File: config.mk
export PLATFORM = ihp-sg13g2
export DESIGN_NAME = lim_ramp_seq_flat
export DESIGN_NICKNAME = d
export VERILOG_FILES = /design/src/rtl/lim_ramp_seq_if.sv /design/src/rtl/lim_ramp_seq.sv /design/src/flat_wrapper.sv
export SDC_FILE = /design/constraint.sdc
export NUM_CORES = 1
export LEC_CHECK = 0
export ABC_AREA = 1
export ABC_CLOCK_PERIOD_IN_PS = 7000
export BUFFER_PORTS_ARGS = -buffer_cell sg13g2_buf_4
export CAP_MARGIN = 20
export CORE_MARGIN = 17
export CORE_UTILIZATION = 52
export DETAILED_ROUTE_END_ITERATION = 16
export HOLD_SLACK_MARGIN = 0.1
export PLACE_DENSITY = 0.84
export SYNTH_ARGS = -nofsm -noshare
export SYNTH_HDL_FRONTEND = slang
export SYNTH_SLANG_ARGS = --single-unit
File: constraint.sdc
create_clock -name clk -period 7 [get_ports clk]
set_input_delay 2.1 -clock clk [delete_from_list [all_inputs] [get_ports clk]]
set_output_delay 2.1 -clock clk [all_outputs]
set_load 0.02 [all_outputs]
File: src/rtl/lim_ramp_seq_if.sv
// Local-bus signals around the limit ramp sequencer: the host write request
// coming in, and the arbitrated write going out to the fdbk_core decode.
`timescale 1ns/1ps
interface lim_ramp_seq_if;
  logic        host_write;
  logic [15:0] host_addr;
  logic [31:0] host_data;
  logic        lb_write;
  logic [15:0] lb_addr;
  logic [31:0] lb_data;

  // The sequencer/arbiter: takes host requests, drives the arbitrated bus.
  modport master (
    input  host_write, host_addr, host_data,
    output lb_write, lb_addr, lb_data
  );

  // The host / bus observer side.
  modport slave (
    output host_write, host_addr, host_data,
    input  lb_write, lb_addr, lb_data
  );
endinterface

File: src/rtl/lim_ramp_seq.sv
// Limit ramp sequencer: steps the mp_proc lim Y hi/lo dpram pair from a
// start magnitude to a target magnitude, one +cur/-cur write pair per step,
// with a programmable dwell between pairs. Host writes always win the
// local bus; a colliding sequencer write is stalled, never dropped.
`timescale 1ns/1ps
module lim_ramp_seq #(
  parameter logic [15:0] LIM_BASE = 16'd0
) (
  input  logic           clk,
  input  logic           rst,
  input  logic           start,
  input  logic           abort,
  input  logic [17:0]    start_lim,
  input  logic [17:0]    target_lim,
  input  logic [17:0]    step_size,
  input  logic [15:0]    dwell,
  lim_ramp_seq_if.master bus,
  output logic           busy,
  output logic           done,
  output logic [17:0]    cur_lim
);

  typedef enum logic [2:0] {IDLE, WR_HI, WR_LO, DWELL, FIN} state_t;

  state_t      state_q, state_d;
  logic [17:0] cur_q, target_q, step_q;
  logic [15:0] dwell_q, cnt_q;
  logic        load_cfg, step_upd, cnt_ld;
  logic        seq_req, seq_go;
  logic [15:0] seq_addr;
  logic [31:0] seq_data;
  logic        wr_en;
  logic [15:0] wr_addr, hold_addr;
  logic [31:0] wr_data, hold_data;

  function automatic logic [17:0] min18(input logic [17:0] a, input logic [17:0] b);
    return (a < b) ? a : b;
  endfunction

  // Next magnitude, saturated at target; 19-bit sum so a large step cannot wrap.
  // A zero step means "go straight to target".
  function automatic logic [17:0] next_lim(input logic [17:0] cur,
                                           input logic [17:0] step,
                                           input logic [17:0] target);
    logic [18:0] sum;
    if (step == 18'd0) return target;
    sum = {1'b0, cur} + {1'b0, step};
    if (sum >= {1'b0, target}) return target;
    return sum[17:0];
  endfunction

  // Negative magnitude, sign-extended to the 32-bit bus word.
  function automatic logic [31:0] neg_ext(input logic [17:0] v);
    logic signed [31:0] s;
    s = $signed({14'd0, v});
    return -s;
  endfunction

  // A sequencer write issues only when the host is not using the bus.
  assign seq_go = seq_req && !bus.host_write;

  // State register.
  always_ff @(posedge clk or posedge rst) begin
    if (rst) state_q <= IDLE;
    else     state_q <= state_d;
  end

  // Next-state logic, sequencer write request and status outputs.
  always_comb begin
    state_d  = state_q;
    seq_req  = 1'b0;
    seq_addr = LIM_BASE + 16'd1;
    seq_data = 32'd0;
    busy     = 1'b0;
    done     = 1'b0;
    load_cfg = 1'b0;
    step_upd = 1'b0;
    cnt_ld   = 1'b0;
    case (state_q)
      IDLE: begin
        if (start && !abort) begin
          load_cfg = 1'b1;
          state_d  = WR_HI;
        end
      end
      WR_HI: begin
        busy = 1'b1;
        if (abort) begin
          state_d = IDLE;
        end else begin
          seq_req  = 1'b1;
          seq_addr = LIM_BASE + 16'd1;
          seq_data = {14'd0, cur_q};
          if (!bus.host_write) state_d = WR_LO;
        end
      end
      WR_LO: begin
        busy = 1'b1;
        if (abort) begin
          state_d = IDLE;
        end else begin
          seq_req  = 1'b1;
          seq_addr = LIM_BASE + 16'd3;
          seq_data = neg_ext(cur_q);
          if (!bus.host_write) begin
            if (cur_q == target_q) begin
              state_d = FIN;
            end else if (dwell_q == 16'd0) begin
              step_upd = 1'b1;
              state_d  = WR_HI;
            end else begin
              cnt_ld  = 1'b1;
              state_d = DWELL;
            end
          end
        end
      end
      DWELL: begin
        busy = 1'b1;
        if (abort) begin
          state_d = IDLE;
        end else if (cnt_q <= 16'd1) begin
          step_upd = 1'b1;
          state_d  = WR_HI;
        end
      end
      FIN: begin
        done    = 1'b1;
        state_d = IDLE;
      end
      default: state_d = IDLE;
    endcase
  end

  // Ramp configuration, current magnitude, dwell counter and reported limit.
  always_ff @(posedge clk or posedge rst) begin
    if (rst) begin
      cur_q    <= 18'd0;
      target_q <= 18'd0;
      step_q   <= 18'd0;
      dwell_q  <= 16'd0;
      cnt_q    <= 16'd0;
      cur_lim  <= 18'd0;
    end else begin
      if (load_cfg) begin
        cur_q    <= min18(start_lim, target_lim);
        target_q <= target_lim;
        step_q   <= step_size;
        dwell_q  <= dwell;
      end else if (step_upd) begin
        cur_q <= next_lim(cur_q, step_q, target_q);
      end
      // Free-running through host writes; only the state decides when to stop.
      if (cnt_ld)
        cnt_q <= dwell_q;
      else if (state_q == DWELL && cnt_q != 16'd0)
        cnt_q <= cnt_q - 16'd1;
      if (state_q == WR_LO && seq_go)
        cur_lim <= cur_q;
    end
  end

  // Bus arbitration: host first, then sequencer, otherwise hold the last word.
  always_comb begin
    wr_en   = 1'b0;
    wr_addr = hold_addr;
    wr_data = hold_data;
    if (!rst) begin
      if (bus.host_write) begin
        wr_en   = 1'b1;
        wr_addr = bus.host_addr;
        wr_data = bus.host_data;
      end else if (seq_go) begin
        wr_en   = 1'b1;
        wr_addr = seq_addr;
        wr_data = seq_data;
      end
    end
  end

  // Remember the last word placed on the bus so idle cycles keep it stable.
  always_ff @(posedge clk or posedge rst) begin
    if (rst) begin
      hold_addr <= 16'd0;
      hold_data <= 32'd0;
    end else if (wr_en) begin
      hold_addr <= wr_addr;
      hold_data <= wr_data;
    end
  end

  assign bus.lb_write = wr_en;
  assign bus.lb_addr  = wr_addr;
  assign bus.lb_data  = wr_data;

endmodule

File: src/flat_wrapper.sv
// flat-port wrapper written by rule: the top's interface ports become plain ports
module lim_ramp_seq_flat 
#(
  parameter logic [15:0] LIM_BASE = 16'd0
)
  (clk, rst, start, abort, start_lim, target_lim, step_size, dwell, busy, done, cur_lim, bus_host_write, bus_host_addr, bus_host_data, bus_lb_write, bus_lb_addr, bus_lb_data);
  lim_ramp_seq_if bus_i ();
  input  logic clk;
  input  logic rst;
  input  logic start;
  input  logic abort;
  input  logic [17:0] start_lim;
  input  logic [17:0] target_lim;
  input  logic [17:0] step_size;
  input  logic [15:0] dwell;
  output logic busy;
  output logic done;
  output logic [17:0] cur_lim;
  input wire logic [$bits(bus_i.host_write)-1:0] bus_host_write;
  input wire logic [$bits(bus_i.host_addr)-1:0] bus_host_addr;
  input wire logic [$bits(bus_i.host_data)-1:0] bus_host_data;
  output wire logic [$bits(bus_i.lb_write)-1:0] bus_lb_write;
  output wire logic [$bits(bus_i.lb_addr)-1:0] bus_lb_addr;
  output wire logic [$bits(bus_i.lb_data)-1:0] bus_lb_data;
  assign bus_i.host_write = bus_host_write;
  assign bus_i.host_addr = bus_host_addr;
  assign bus_i.host_data = bus_host_data;
  assign bus_lb_write = bus_i.lb_write;
  assign bus_lb_addr = bus_i.lb_addr;
  assign bus_lb_data = bus_i.lb_data;
  lim_ramp_seq #(.LIM_BASE(LIM_BASE)) u_core (.clk(clk), .rst(rst), .start(start), .abort(abort), .start_lim(start_lim), .target_lim(target_lim), .step_size(step_size), .dwell(dwell), .bus(bus_i), .busy(busy), .done(done), .cur_lim(cur_lim));
endmodule
==> results of run 1 <==
==> per-stage QoR <==
stage | hold slack, ns | setup slack [ns] | power (W) | std cells
CTS | 0.297 | 1.13 | 0.00460 | 1563
global placement | 0.294 | 1.26 | 0.00354 | 1509
floorplan | 0.272 | 0.943 | 0.00325 | 1292
global route | 0.322 | 0.928 | 0.00487 | 1563
finish | 0.299 | 1.11 | 0.00462 | 1563
detailed placement | 0.290 | 1.14 | 0.00360 | 1509
==> layer usage <==
layer	up-vias	global-route usage (%)	part of all wire, %	routed length, um
Metal1	4969	-	-	-
Metal2	4409	28.0	52	20800
Metal3	363	17.1	44	17700
Metal4	11	0.182	4.7	1910
Metal5	-	0	0.11	46
==> path summary, 6_finish.rpt <==
check                                    start                   to  cells after the start
hold / removal             u_core.hold_addr[0]  u_core.hold_addr[0]                      2
setup / recovery                         abort       bus_lb_addr[7]                     11
hold reg to reg            u_core.hold_addr[0]  u_core.hold_addr[0]                      2
min in group asynchronous                  rst  u_core.hold_addr[1]                      3
max in group asynchronous                  rst   u_core.target_q[6]                      8
setup reg to reg               u_core.cur_q[0]      u_core.cur_q[5]                     27
==> state kept, by name, indices dropped and copies added (netlist names) <==
signal            cells
u_core.cnt_q         16
u_core.dwell_q       16
u_core.state_q        3
u_core.hold_addr     16
u_core.target_q      18
u_core.cur_lim       18
u_core.step_q        18
u_core.hold_data     32
u_core.cur_q         18
==> cell type report <==
cell class              count  share of cell area, %
repair buffers            289                   15.9
flip-flops and latches    155                   34.6
clock buffers              49                   6.86
inverters                 169                   4.29
clock inverters             5                  0.124
multi-input cells         896                   38.2
==> cells in the mapped netlist <==
cell type / number
inv_1: 158
nand2_1: 216
nor2b_1: 3
nand4_1: 28
buf_1: 42
xnor2_1: 13
buf_2: 2
a21o_1: 5
mux2_1: 27
nand2b_2: 1
buf_4: 5
and2_1: 4
nor2_2: 16
buf_8: 21
nor2_1: 123
a21oi_1: 98
inv_2: 11
buf_16: 2
xor2_1: 11
a21oi_2: 11
nor3_1: 8
or4_1: 1
nand2_2: 35
nand3_1: 53
o21ai_1: 147
nor4_1: 15
nand3b_1: 1
a22oi_1: 32
and3_1: 4
a221oi_1: 29
nand2b_1: 15
dfrbpq_1: 155
==> worst max-delay path: cells and delay by family <==
family,cells,cell delay [ns]
compound gates,1,0.11
buf+inv,6,0.90
simple gates,4,0.68
==> kinds of logic (layout without fill, tap and decap cells) <==
kind of cell / Yosys count / in the layout
xor gates and xnor gates: 24 / 24
DFF: 155 / 155
AOI/OAI and AO/OA: 322 / 322
buffers and inverters: 241 / 512
muxes: 27 / 27
and+or+nand+nor: 523 / 523
==> power by group through the flow <==
stage	logic [W]	registers (W)	clock network, W
floorplan	0.00142	0.00183	0
global placement	0.00163	0.00191	0
detailed placement	0.00168	0.00192	0
CTS	0.00170	0.00191	0.000985
global route	0.00190	0.00195	0.00103
finish	0.00172	0.00191	0.000982
==> results.sh, run 1 <==
export IMPL_path_cells="buf_4 > nor2_1 > inv_1 > nand2_1 > nor2_1 > nor2_1 > buf_1 > buf_1 > buf_1 > o21ai_1 > buf_4"
export IMPL_yosysWarningCount=1
export IMPL_crit_path_end_kind="output port"
export IMPL_syn_nets=1415
export IMPL_nets=1683
export IMPL_multiInputGateArea_mm2=0.00838
export IMPL_max_clock_freq_mhz=170
export IMPL_drive_gt1_share_pct=20.1
export IMPL_clk_pin_slew_worst_paths_ns=0.02
export IMPL_antenna_found_initial=0
export IMPL_ioPinCount=192
export IMPL_yosysTopAreaCell="dfrbpq_1"
export IMPL_via_per_inst=6.24
export IMPL_syn_to_final_growth_pct=22.5
export IMPL_grt_max_degree=17
export IMPL_finalSetupTns_ns=0
export IMPL_post_route_drc_count=0
export IMPL_synth_xor_area_share_pct=1.95
export IMPL_initial_utilization_pct=53.4
export IMPL_ys_ff_latch=155
export IMPL_postCtsHoldBufs=0
export IMPL_grtUsageTotal_pct=11.0
export IMPL_worst_pin_slew_ns=0.402
export IMPL_first_iter_violations=690
export IMPL_die_h_um=220
export IMPL_synth_compound_area_share_pct=18.0
export IMPL_taps=0
export IMPL_final_util_pct=65.4
export IMPL_wirelength_um=40500
export IMPL_port_buffers=191
export IMPL_core_mm2=0.0335
export IMPL_post_cts_resized=0
export IMPL_cp_data_required_time_ns=4.90
export IMPL_placedInstanceArea_mm2=0.0204
export IMPL_slowest_stage="nor2_1"
export IMPL_cp_start_kind="primary input"
export IMPL_avgSynthCellArea_um2=13.9
export IMPL_p_per_area_mw_per_mm2=210
export IMPL_antenna_left=0
export IMPL_min_period_over_period_pct=84.1
export IMPL_p_comb_share_pct=37.3
export IMPL_cts_sinks=155
export IMPL_num_vias=9752
export IMPL_clkPwrFrac_pct=21.3
export IMPL_critPathKind="in -> out"
export IMPL_diodes=0
export IMPL_synth_area_leaders="dfrbpq_1 42%, nand2_1 8.8%, o21ai_1 7.5%"
export IMPL_arrival_ns=3.79
export IMPL_seqPwrFrac_pct=41.4
export IMPL_fillers=1673
export IMPL_syn_area_mm2=0.0179
export IMPL_slew_headroom_pct=84.0
export IMPL_routabilityCongestion=0.522
export IMPL_cts_setup_buffers=0
export IMPL_grt_overflow=0
export IMPL_insertion_delay_ns=0.37
export IMPL_setup_viol=0
export IMPL_yosysUniqueCellTypes=32
export IMPL_design_area_mm2=0.0219
export IMPL_violations="fanout limit"
export IMPL_drt_first_pass_iters=5
export IMPL_numCtsBuffers=49
export IMPL_cts_tree="done"
export IMPL_slowest_delay_ns=0.31
export IMPL_fin_worst_skew_ns=0.00994
export IMPL_dp_hpwl_um=32800
export IMPL_power_leakage_nw=892
export IMPL_final_common_cell="nand2_1"
export IMPL_die_w_um=220
export IMPL_rsz0062_at_grt="false"
export IMPL_synthMuxAreaShare_pct=2.74
export IMPL_cts_root_buf="buf_8"
export IMPL_r2r_setup_slack_ns=3.96
export IMPL_slew_viol_final=0
export IMPL_p_sw_w=0.00159
export IMPL_swShare_pct=34.4
export IMPL_cts_max_path_buffers=3
export IMPL_outcome="finished, violations left"
export IMPL_drv_cap=0
export IMPL_rows=48
export IMPL_synth_comb_area_leader="simple AND/OR/NAND/NOR gates"
export IMPL_irDropWorstVdd_mv=5.39
export IMPL_first_global_vias=9594
export IMPL_synth_simple_gate_area_share_pct=24.2
export IMPL_die_area_mm2=0.0482
export IMPL_finalCriticalPeriod_ns=5.89
export IMPL_wl_per_cell_um=25.9
export IMPL_finalHoldViolations=0
export IMPL_grt_pass1_wl_um=62700
export IMPL_postSynthCellCount=1292
export IMPL_cts_htree_levels=5
export IMPL_crit_fanout=8
export IMPL_ff_latch_area_mm2=0.00759
export IMPL_synth_top_area_share_pct=42.4
export IMPL_drv_fanout=1
export IMPL_yosysSeqAreaShare_pct=42.4
export IMPL_min_path_type="reg -> reg"
export IMPL_layout_common_cells="216 x nand2_1, 191 x buf_4, 163 x inv_1, 155 x dfrbpq_1, 147 x o21ai_1"
export IMPL_internal_power_w=0.00303
(Power assumes the default switching activity.)
==> run 2, diff against run 1 <==
--- a/config.mk
+++ b/config.mk
@@ -6,14 +6,14 @@
 export NUM_CORES = 1
 export LEC_CHECK = 0
 export ABC_AREA = 1
-export ABC_CLOCK_PERIOD_IN_PS = 7000
+export ABC_CLOCK_PERIOD_IN_PS = 5800
 export BUFFER_PORTS_ARGS = -buffer_cell sg13g2_buf_4
 export CAP_MARGIN = 20
 export CORE_MARGIN = 17
-export CORE_UTILIZATION = 52
+export CORE_UTILIZATION = 58
 export DETAILED_ROUTE_END_ITERATION = 16
 export HOLD_SLACK_MARGIN = 0.1
-export PLACE_DENSITY = 0.84
+export PLACE_DENSITY = 0.88
 export SYNTH_ARGS = -nofsm -noshare
 export SYNTH_HDL_FRONTEND = slang
 export SYNTH_SLANG_ARGS = --single-unit
==> constraint.sdc (replaced) <==
create_clock -name clk -period 5.8 [get_ports clk]
set_input_delay 1.74 -clock clk [delete_from_list [all_inputs] [get_ports clk]]
set_output_delay 1.74 -clock clk [all_outputs]
set_load 0.02 [all_outputs]
==> run 2 against run 1 <==
- the flow still finishes with violations (fanout limit)
- first-iteration DRC count increased by 22%
- final area about the same
- sequential cell count unchanged
- count of clock-buffer cells in the layout unchanged
- largest power group unchanged
==> results.sh, run 2 (same netlist as run 1, synthesis figures left out) <==
export IMPL_grtUsageTotal_pct=12.2
export IMPL_cp_data_required_time_ns=4.06
export IMPL_initial_utilization_pct=60.1
export IMPL_dp_hpwl_um=32700
export IMPL_final_common_cell="nand2_1"
export IMPL_via_per_inst=6.39
export IMPL_r2r_setup_slack_ns=2.77
export IMPL_max_flop_register="u_core.hold_data"
export IMPL_post_route_drc_count=0
export IMPL_dp_cells=1508
export IMPL_cts_tree="done"
export IMPL_cts_setup_buffers=0
export IMPL_nets=1682
export IMPL_outcome="finished, violations left"
export IMPL_wirelength_um=41000
export IMPL_grt_max_degree=17
export IMPL_antenna_left=0
export IMPL_slowest_stage="nor2_1"
export IMPL_critPathKind="in -> out"
export IMPL_cts_root_buf="buf_8"
export IMPL_worst_pin_slew_ns=0.399
export IMPL_hold_depth=2
export IMPL_irDropWorstVdd_mv=4.36
export IMPL_clk_pin_slew_worst_paths_ns=0.02
export IMPL_largest_reg_flops=32
export IMPL_finalSetupTns_ns=0
export IMPL_grt_overflow=0
export IMPL_post_cts_resized=0
export IMPL_path_buf_inv=5
export IMPL_min_path_type="reg -> reg"
export IMPL_drv_fanout=1
export IMPL_drv_cap=0
export IMPL_min_period_over_period_pct=87.7
export IMPL_wl_per_cell_um=26.2
export IMPL_cts_sinks=155
export IMPL_core_mm2=0.0298
export IMPL_rsz0062_at_grt="false"
export IMPL_cpMostUsedCell="nor2_1"
export IMPL_fin_worst_skew_ns=0.0185
export IMPL_layout_common_cells="216 x nand2_1, 191 x buf_4, 163 x inv_1, 155 x dfrbpq_1, 147 x o21ai_1"
export IMPL_power_total_w=0.00558
export IMPL_crit_path_end_kind="output port"
export IMPL_min_to="u_core.hold_addr[0]"
export IMPL_p_per_area_mw_per_mm2=255
export IMPL_finalCriticalPeriod_ns=5.09
export IMPL_numCtsBuffers=49
export IMPL_die_w_um=210
export IMPL_final_util_pct=73.6
export IMPL_violations="fanout limit"
export IMPL_ioPinCount=192
export IMPL_timing_rr_start="u_core.cur_q[0]"
export IMPL_slew_headroom_pct=84.1
export IMPL_rows=45
export IMPL_routabilityCongestion=0.574
export IMPL_syn_to_final_growth_pct=22.5
export IMPL_taps=0
export IMPL_path_cells="buf_4 > nor2_1 > inv_1 > nand2_1 > nor2_1 > nor2_1 > inv_1 > buf_1 > a22oi_1 > o21ai_1 > buf_4"
export IMPL_crit_fanout=8
export IMPL_min_from="u_core.hold_addr[0]"
export IMPL_cts_max_path_buffers=3
export IMPL_max_clock_freq_mhz=197
export IMPL_placedInstanceArea_mm2=0.0204
export IMPL_design_area_mm2=0.0219
export IMPL_crit_family="buffers and inverters"
export IMPL_reg2regPathDepth=27
export IMPL_drt_first_pass_iters=5
export IMPL_num_vias=9977
export IMPL_finalHoldViolations=0
export IMPL_cp_start_kind="primary input"
export IMPL_power_leakage_nw=686
export IMPL_arrival_ns=3.35
export IMPL_drive_gt1_share_pct=20.1
export IMPL_slowest_delay_ns=0.30
export IMPL_first_iter_violations=839
export IMPL_r2r_end="u_core.cur_q[3]"
export IMPL_slew_viol_final=0
export IMPL_setup_viol=0
export IMPL_final_cells=1562
export IMPL_port_buffers=191
export IMPL_die_area_mm2=0.0440
export IMPL_grt_pass1_wl_um=63900
export IMPL_first_global_vias=9613
export IMPL_cts_htree_levels=5
export IMPL_antenna_found_initial=0
export IMPL_die_h_um=210
export IMPL_postCtsHoldBufs=0
export IMPL_diodes=0
export IMPL_insertion_delay_ns=0.38
==> run 2: power breakdown <==
group          total (W)  internal, W  switching, W
logic            0.00209     0.000810       0.00128
registers        0.00231      0.00202      0.000292
clock network    0.00118     0.000820      0.000360
total            0.00558      0.00365       0.00193
==> run 2: layout make-up <==
cell class / instances / area, um2
Fill cell: 1268 / 7880
Multi-Input combinational cell: 896 / 8380
Clock buffer: 49 / 1500
Timing Repair Buffer: 288 / 3480
Inverter: 169 / 940
Sequential cell: 155 / 7590
Clock inverter: 5 / 27.2
==> run 2: worst max-delay path by stage <==
stage	end	depth (start not counted)	start
global route	bus_lb_data[6]	11	abort
global placement	bus_lb_data[4]	11	abort
finish	bus_lb_data[6]	11	abort
floorplan	bus_lb_data[11]	4	rst
detailed placement	bus_lb_data[6]	11	abort
CTS	bus_lb_data[6]	11	abort
==> run 2: worst min-delay path: stages (launching register included) <==
cell and delay [ns]:
dfrbpq_1 0.16, inv_1 0.04, a22oi_1 0.06
==> run 2: metrics by stage <==
stage               worst slack [ns]  hold WS (ns)
floorplan                      0.463         0.272
global placement               0.808         0.287
detailed placement             0.745         0.293
CTS                            0.749         0.301
global route                   0.529         0.325
finish                         0.711         0.303
==> run 2: per-layer routing <==
layer   GRT usage (%)  vias up  routed length, um
Metal1              -     4979                  -
Metal2           30.8     4510              20100
Metal3           19.0      477              18000
Metal4          0.491       11               2780
Metal5              0        -                 51
==> run 3, diff against run 2 <==
--- a/config.mk
+++ b/config.mk
@@ -7,7 +7,7 @@
 export LEC_CHECK = 0
 export ABC_AREA = 1
 export ABC_CLOCK_PERIOD_IN_PS = 5800
-export BUFFER_PORTS_ARGS = -buffer_cell sg13g2_buf_4
+export BUFFER_PORTS_ARGS = -buffer_cell sg13g2_buf_2
 export CAP_MARGIN = 20
 export CORE_MARGIN = 17
 export CORE_UTILIZATION = 58
==> run 3 against run 2 <==
- the run still ends with fanout limit unresolved
- global-route usage about the same
- via count up 0.68%
- sequential power about the same
- count of clock-buffer cells in the layout unchanged
- hold slack worse by 0.0011 ns
- first-iteration DRC count down 13%
- largest cell class unchanged
- highest routed layer unchanged
- die area unchanged
- combinational power down 3%
- wire length down 0.21%
- sequential cell count unchanged
- worst setup slack better by 0.080 ns
- power down 0.96%
==> results.sh, run 3 (same netlist as run 1, synthesis figures left out) <==
export IMPL_drv_fanout=1
export IMPL_port_buffers=191
export IMPL_layout_common_cells="216 x nand2_1, 191 x buf_2, 163 x inv_1, 155 x dfrbpq_1, 147 x o21ai_1"
export IMPL_finalHoldViolations=0
export IMPL_wl_metal2_um=20000
export IMPL_cts_sinks=155
export IMPL_setup_viol=0
export IMPL_clkPwrFrac_pct=21.4
export IMPL_slowest_delay_ns=0.28
export IMPL_max_flop_register="u_core.hold_data"
export IMPL_finalSetupTns_ns=0
export IMPL_drive_gt1_share_pct=20.1
export IMPL_power_total_w=0.00553
export IMPL_p_comb_share_pct=36.8
export IMPL_slew_headroom_pct=81.7
export IMPL_first_global_vias=9697
export IMPL_slew_viol_final=0
export IMPL_nets=1682
export IMPL_core_mm2=0.0298
export IMPL_worst_pin_slew_ns=0.459
export IMPL_p_per_area_mw_per_mm2=265
export IMPL_cts_htree_levels=5
export IMPL_insertion_delay_ns=0.38
export IMPL_seqPwrFrac_pct=41.8
export IMPL_diodes=0
export IMPL_syn_to_final_growth_pct=16.7
export IMPL_wl_metal4_um=2960
export IMPL_clk_pin_slew_worst_paths_ns=0.02
export IMPL_arrival_ns=3.27
export IMPL_wl_per_cell_um=26.2
export IMPL_violations="fanout limit"
export IMPL_finalCriticalPeriod_ns=5.01
export IMPL_largest_reg_flops=32
export IMPL_taps=0
export IMPL_via_per_inst=6.43
export IMPL_crit_fanout=8
export IMPL_die_area_mm2=0.0440
export IMPL_power_leakage_nw=705
export IMPL_wirelength_um=40900
export IMPL_cp_data_required_time_ns=4.06
export IMPL_crit_path_end_kind="output port"
export IMPL_fin_worst_skew_ns=0.0131
export IMPL_irDropWorstVdd_mv=19.0
export IMPL_final_common_cell="nand2_1"
export IMPL_die_h_um=210
export IMPL_post_cts_resized=0
export IMPL_post_route_drc_count=0
export IMPL_min_path_type="reg -> reg"
export IMPL_internal_power_w=0.00358
export IMPL_grt_max_degree=17
export IMPL_antenna_found_initial=0
export IMPL_grtUsageTotal_pct=12.2
export IMPL_dp_hpwl_um=32300
export IMPL_num_vias=10045
export IMPL_swShare_pct=35.3
export IMPL_die_w_um=210
export IMPL_ioPinCount=192
export IMPL_grt_pass1_wl_um=63200
export IMPL_cts_max_path_buffers=3
export IMPL_cts_setup_buffers=0
export IMPL_antenna_left=0
export IMPL_first_iter_violations=730
export IMPL_fillers=1408
export IMPL_grt_overflow=0
export IMPL_slowest_stage="nor2_1"
export IMPL_cts_root_buf="buf_8"
export IMPL_p_sw_w=0.00195
export IMPL_routabilityCongestion=0.581
export IMPL_cts_tree="done"
export IMPL_whs_ns=0.302
export IMPL_path_cells="buf_2 > nor2_1 > inv_1 > nand2_1 > nor2_1 > buf_1 > buf_1 > a221oi_1 > o21ai_1 > buf_2"
export IMPL_rsz0062_at_grt="false"
export IMPL_cp_start_kind="primary input"
export IMPL_drt_first_pass_iters=5
export IMPL_postCtsHoldBufs=0
export IMPL_outcome="finished, violations left"
export IMPL_max_clock_freq_mhz=200
export IMPL_min_period_over_period_pct=86.4
export IMPL_rows=45
export IMPL_metal3_length_um=17800
export IMPL_numCtsBuffers=49
export IMPL_critPathKind="in -> out"
export IMPL_initial_utilization_pct=60.1
export IMPL_drv_cap=0
==> run 3: changes by cell type in the layout (fill, tap and decap cells not counted) <==
cell   change
buf_2    +191
buf_4    -191
==> run 3: path summary, 6_finish.rpt <==
check                                   from                   to  slack, ns  depth (start not counted)
hold reg to reg            u_core.cur_lim[8]    u_core.cur_lim[8]       0.30                          2
hold / removal             u_core.cur_lim[8]    u_core.cur_lim[8]       0.30                          2
setup / recovery                       abort      bus_lb_data[22]       0.79                         10
min in group asynchronous                rst  u_core.hold_data[5]       1.85                          3
max in group asynchronous                rst    u_core.step_q[10]       2.53                          9
setup reg to reg             u_core.cur_q[0]      u_core.cur_q[5]       2.69                         27
==> run 3: area by class of cell <==
cell class                 instances  area (um2)  share of cell area (%)
multi-input combinational        896        8380                    40.1
sequential                       155        7590                    36.4
timing repair buffer             288        2440                    11.7
clock buffer                      49        1500                    7.20
inverter                         169         940                    4.50
clock inverter                     5        27.2                   0.130
==> run 3: power by group through the flow <==
stage	Clock, W	Sequential (W)	Combinational [W]
3_5_place_dp	0	0.00232	0.00195
2_1_floorplan	0	0.00221	0.00171
3_3_place_gp	0	0.00230	0.00188
5_1_grt	0.00124	0.00235	0.00223
4_1_cts	0.00119	0.00231	0.00199
6_report	0.00118	0.00231	0.00203
==> run 3: per-stage QoR <==
stage / std cells / worst slack, ns / cell area, um2 / utilization [%]
global placement: 1508 / 0.936 / 19400 / 64.9
floorplan: 1292 / 0.463 / 17900 / -
CTS: 1562 / 0.805 / 20900 / 70.1
finish: 1562 / 0.791 / 20900 / 70.1
detailed placement: 1508 / 0.809 / 19400 / 64.9
global route: 1562 / 0.477 / 20900 / 70.1
==> run 3: worst max-delay path, delay by kind of cell <==
| kind | cells | cell delay, ns |
|---|---|---|
| AO/OA/AOI/OAI | 2 | 0.30 |
| buffers and inverters | 5 | 0.76 |
| AND/OR/NAND/NOR | 3 | 0.45 |
==> run 3: per-layer routing <==
layer / share of wire (%) / track usage (%)
Metal4: 7.2 / 0.572
Metal5: 0.24 / 0.0235
Metal2: 49 / 30.8
Metal3: 43 / 18.8
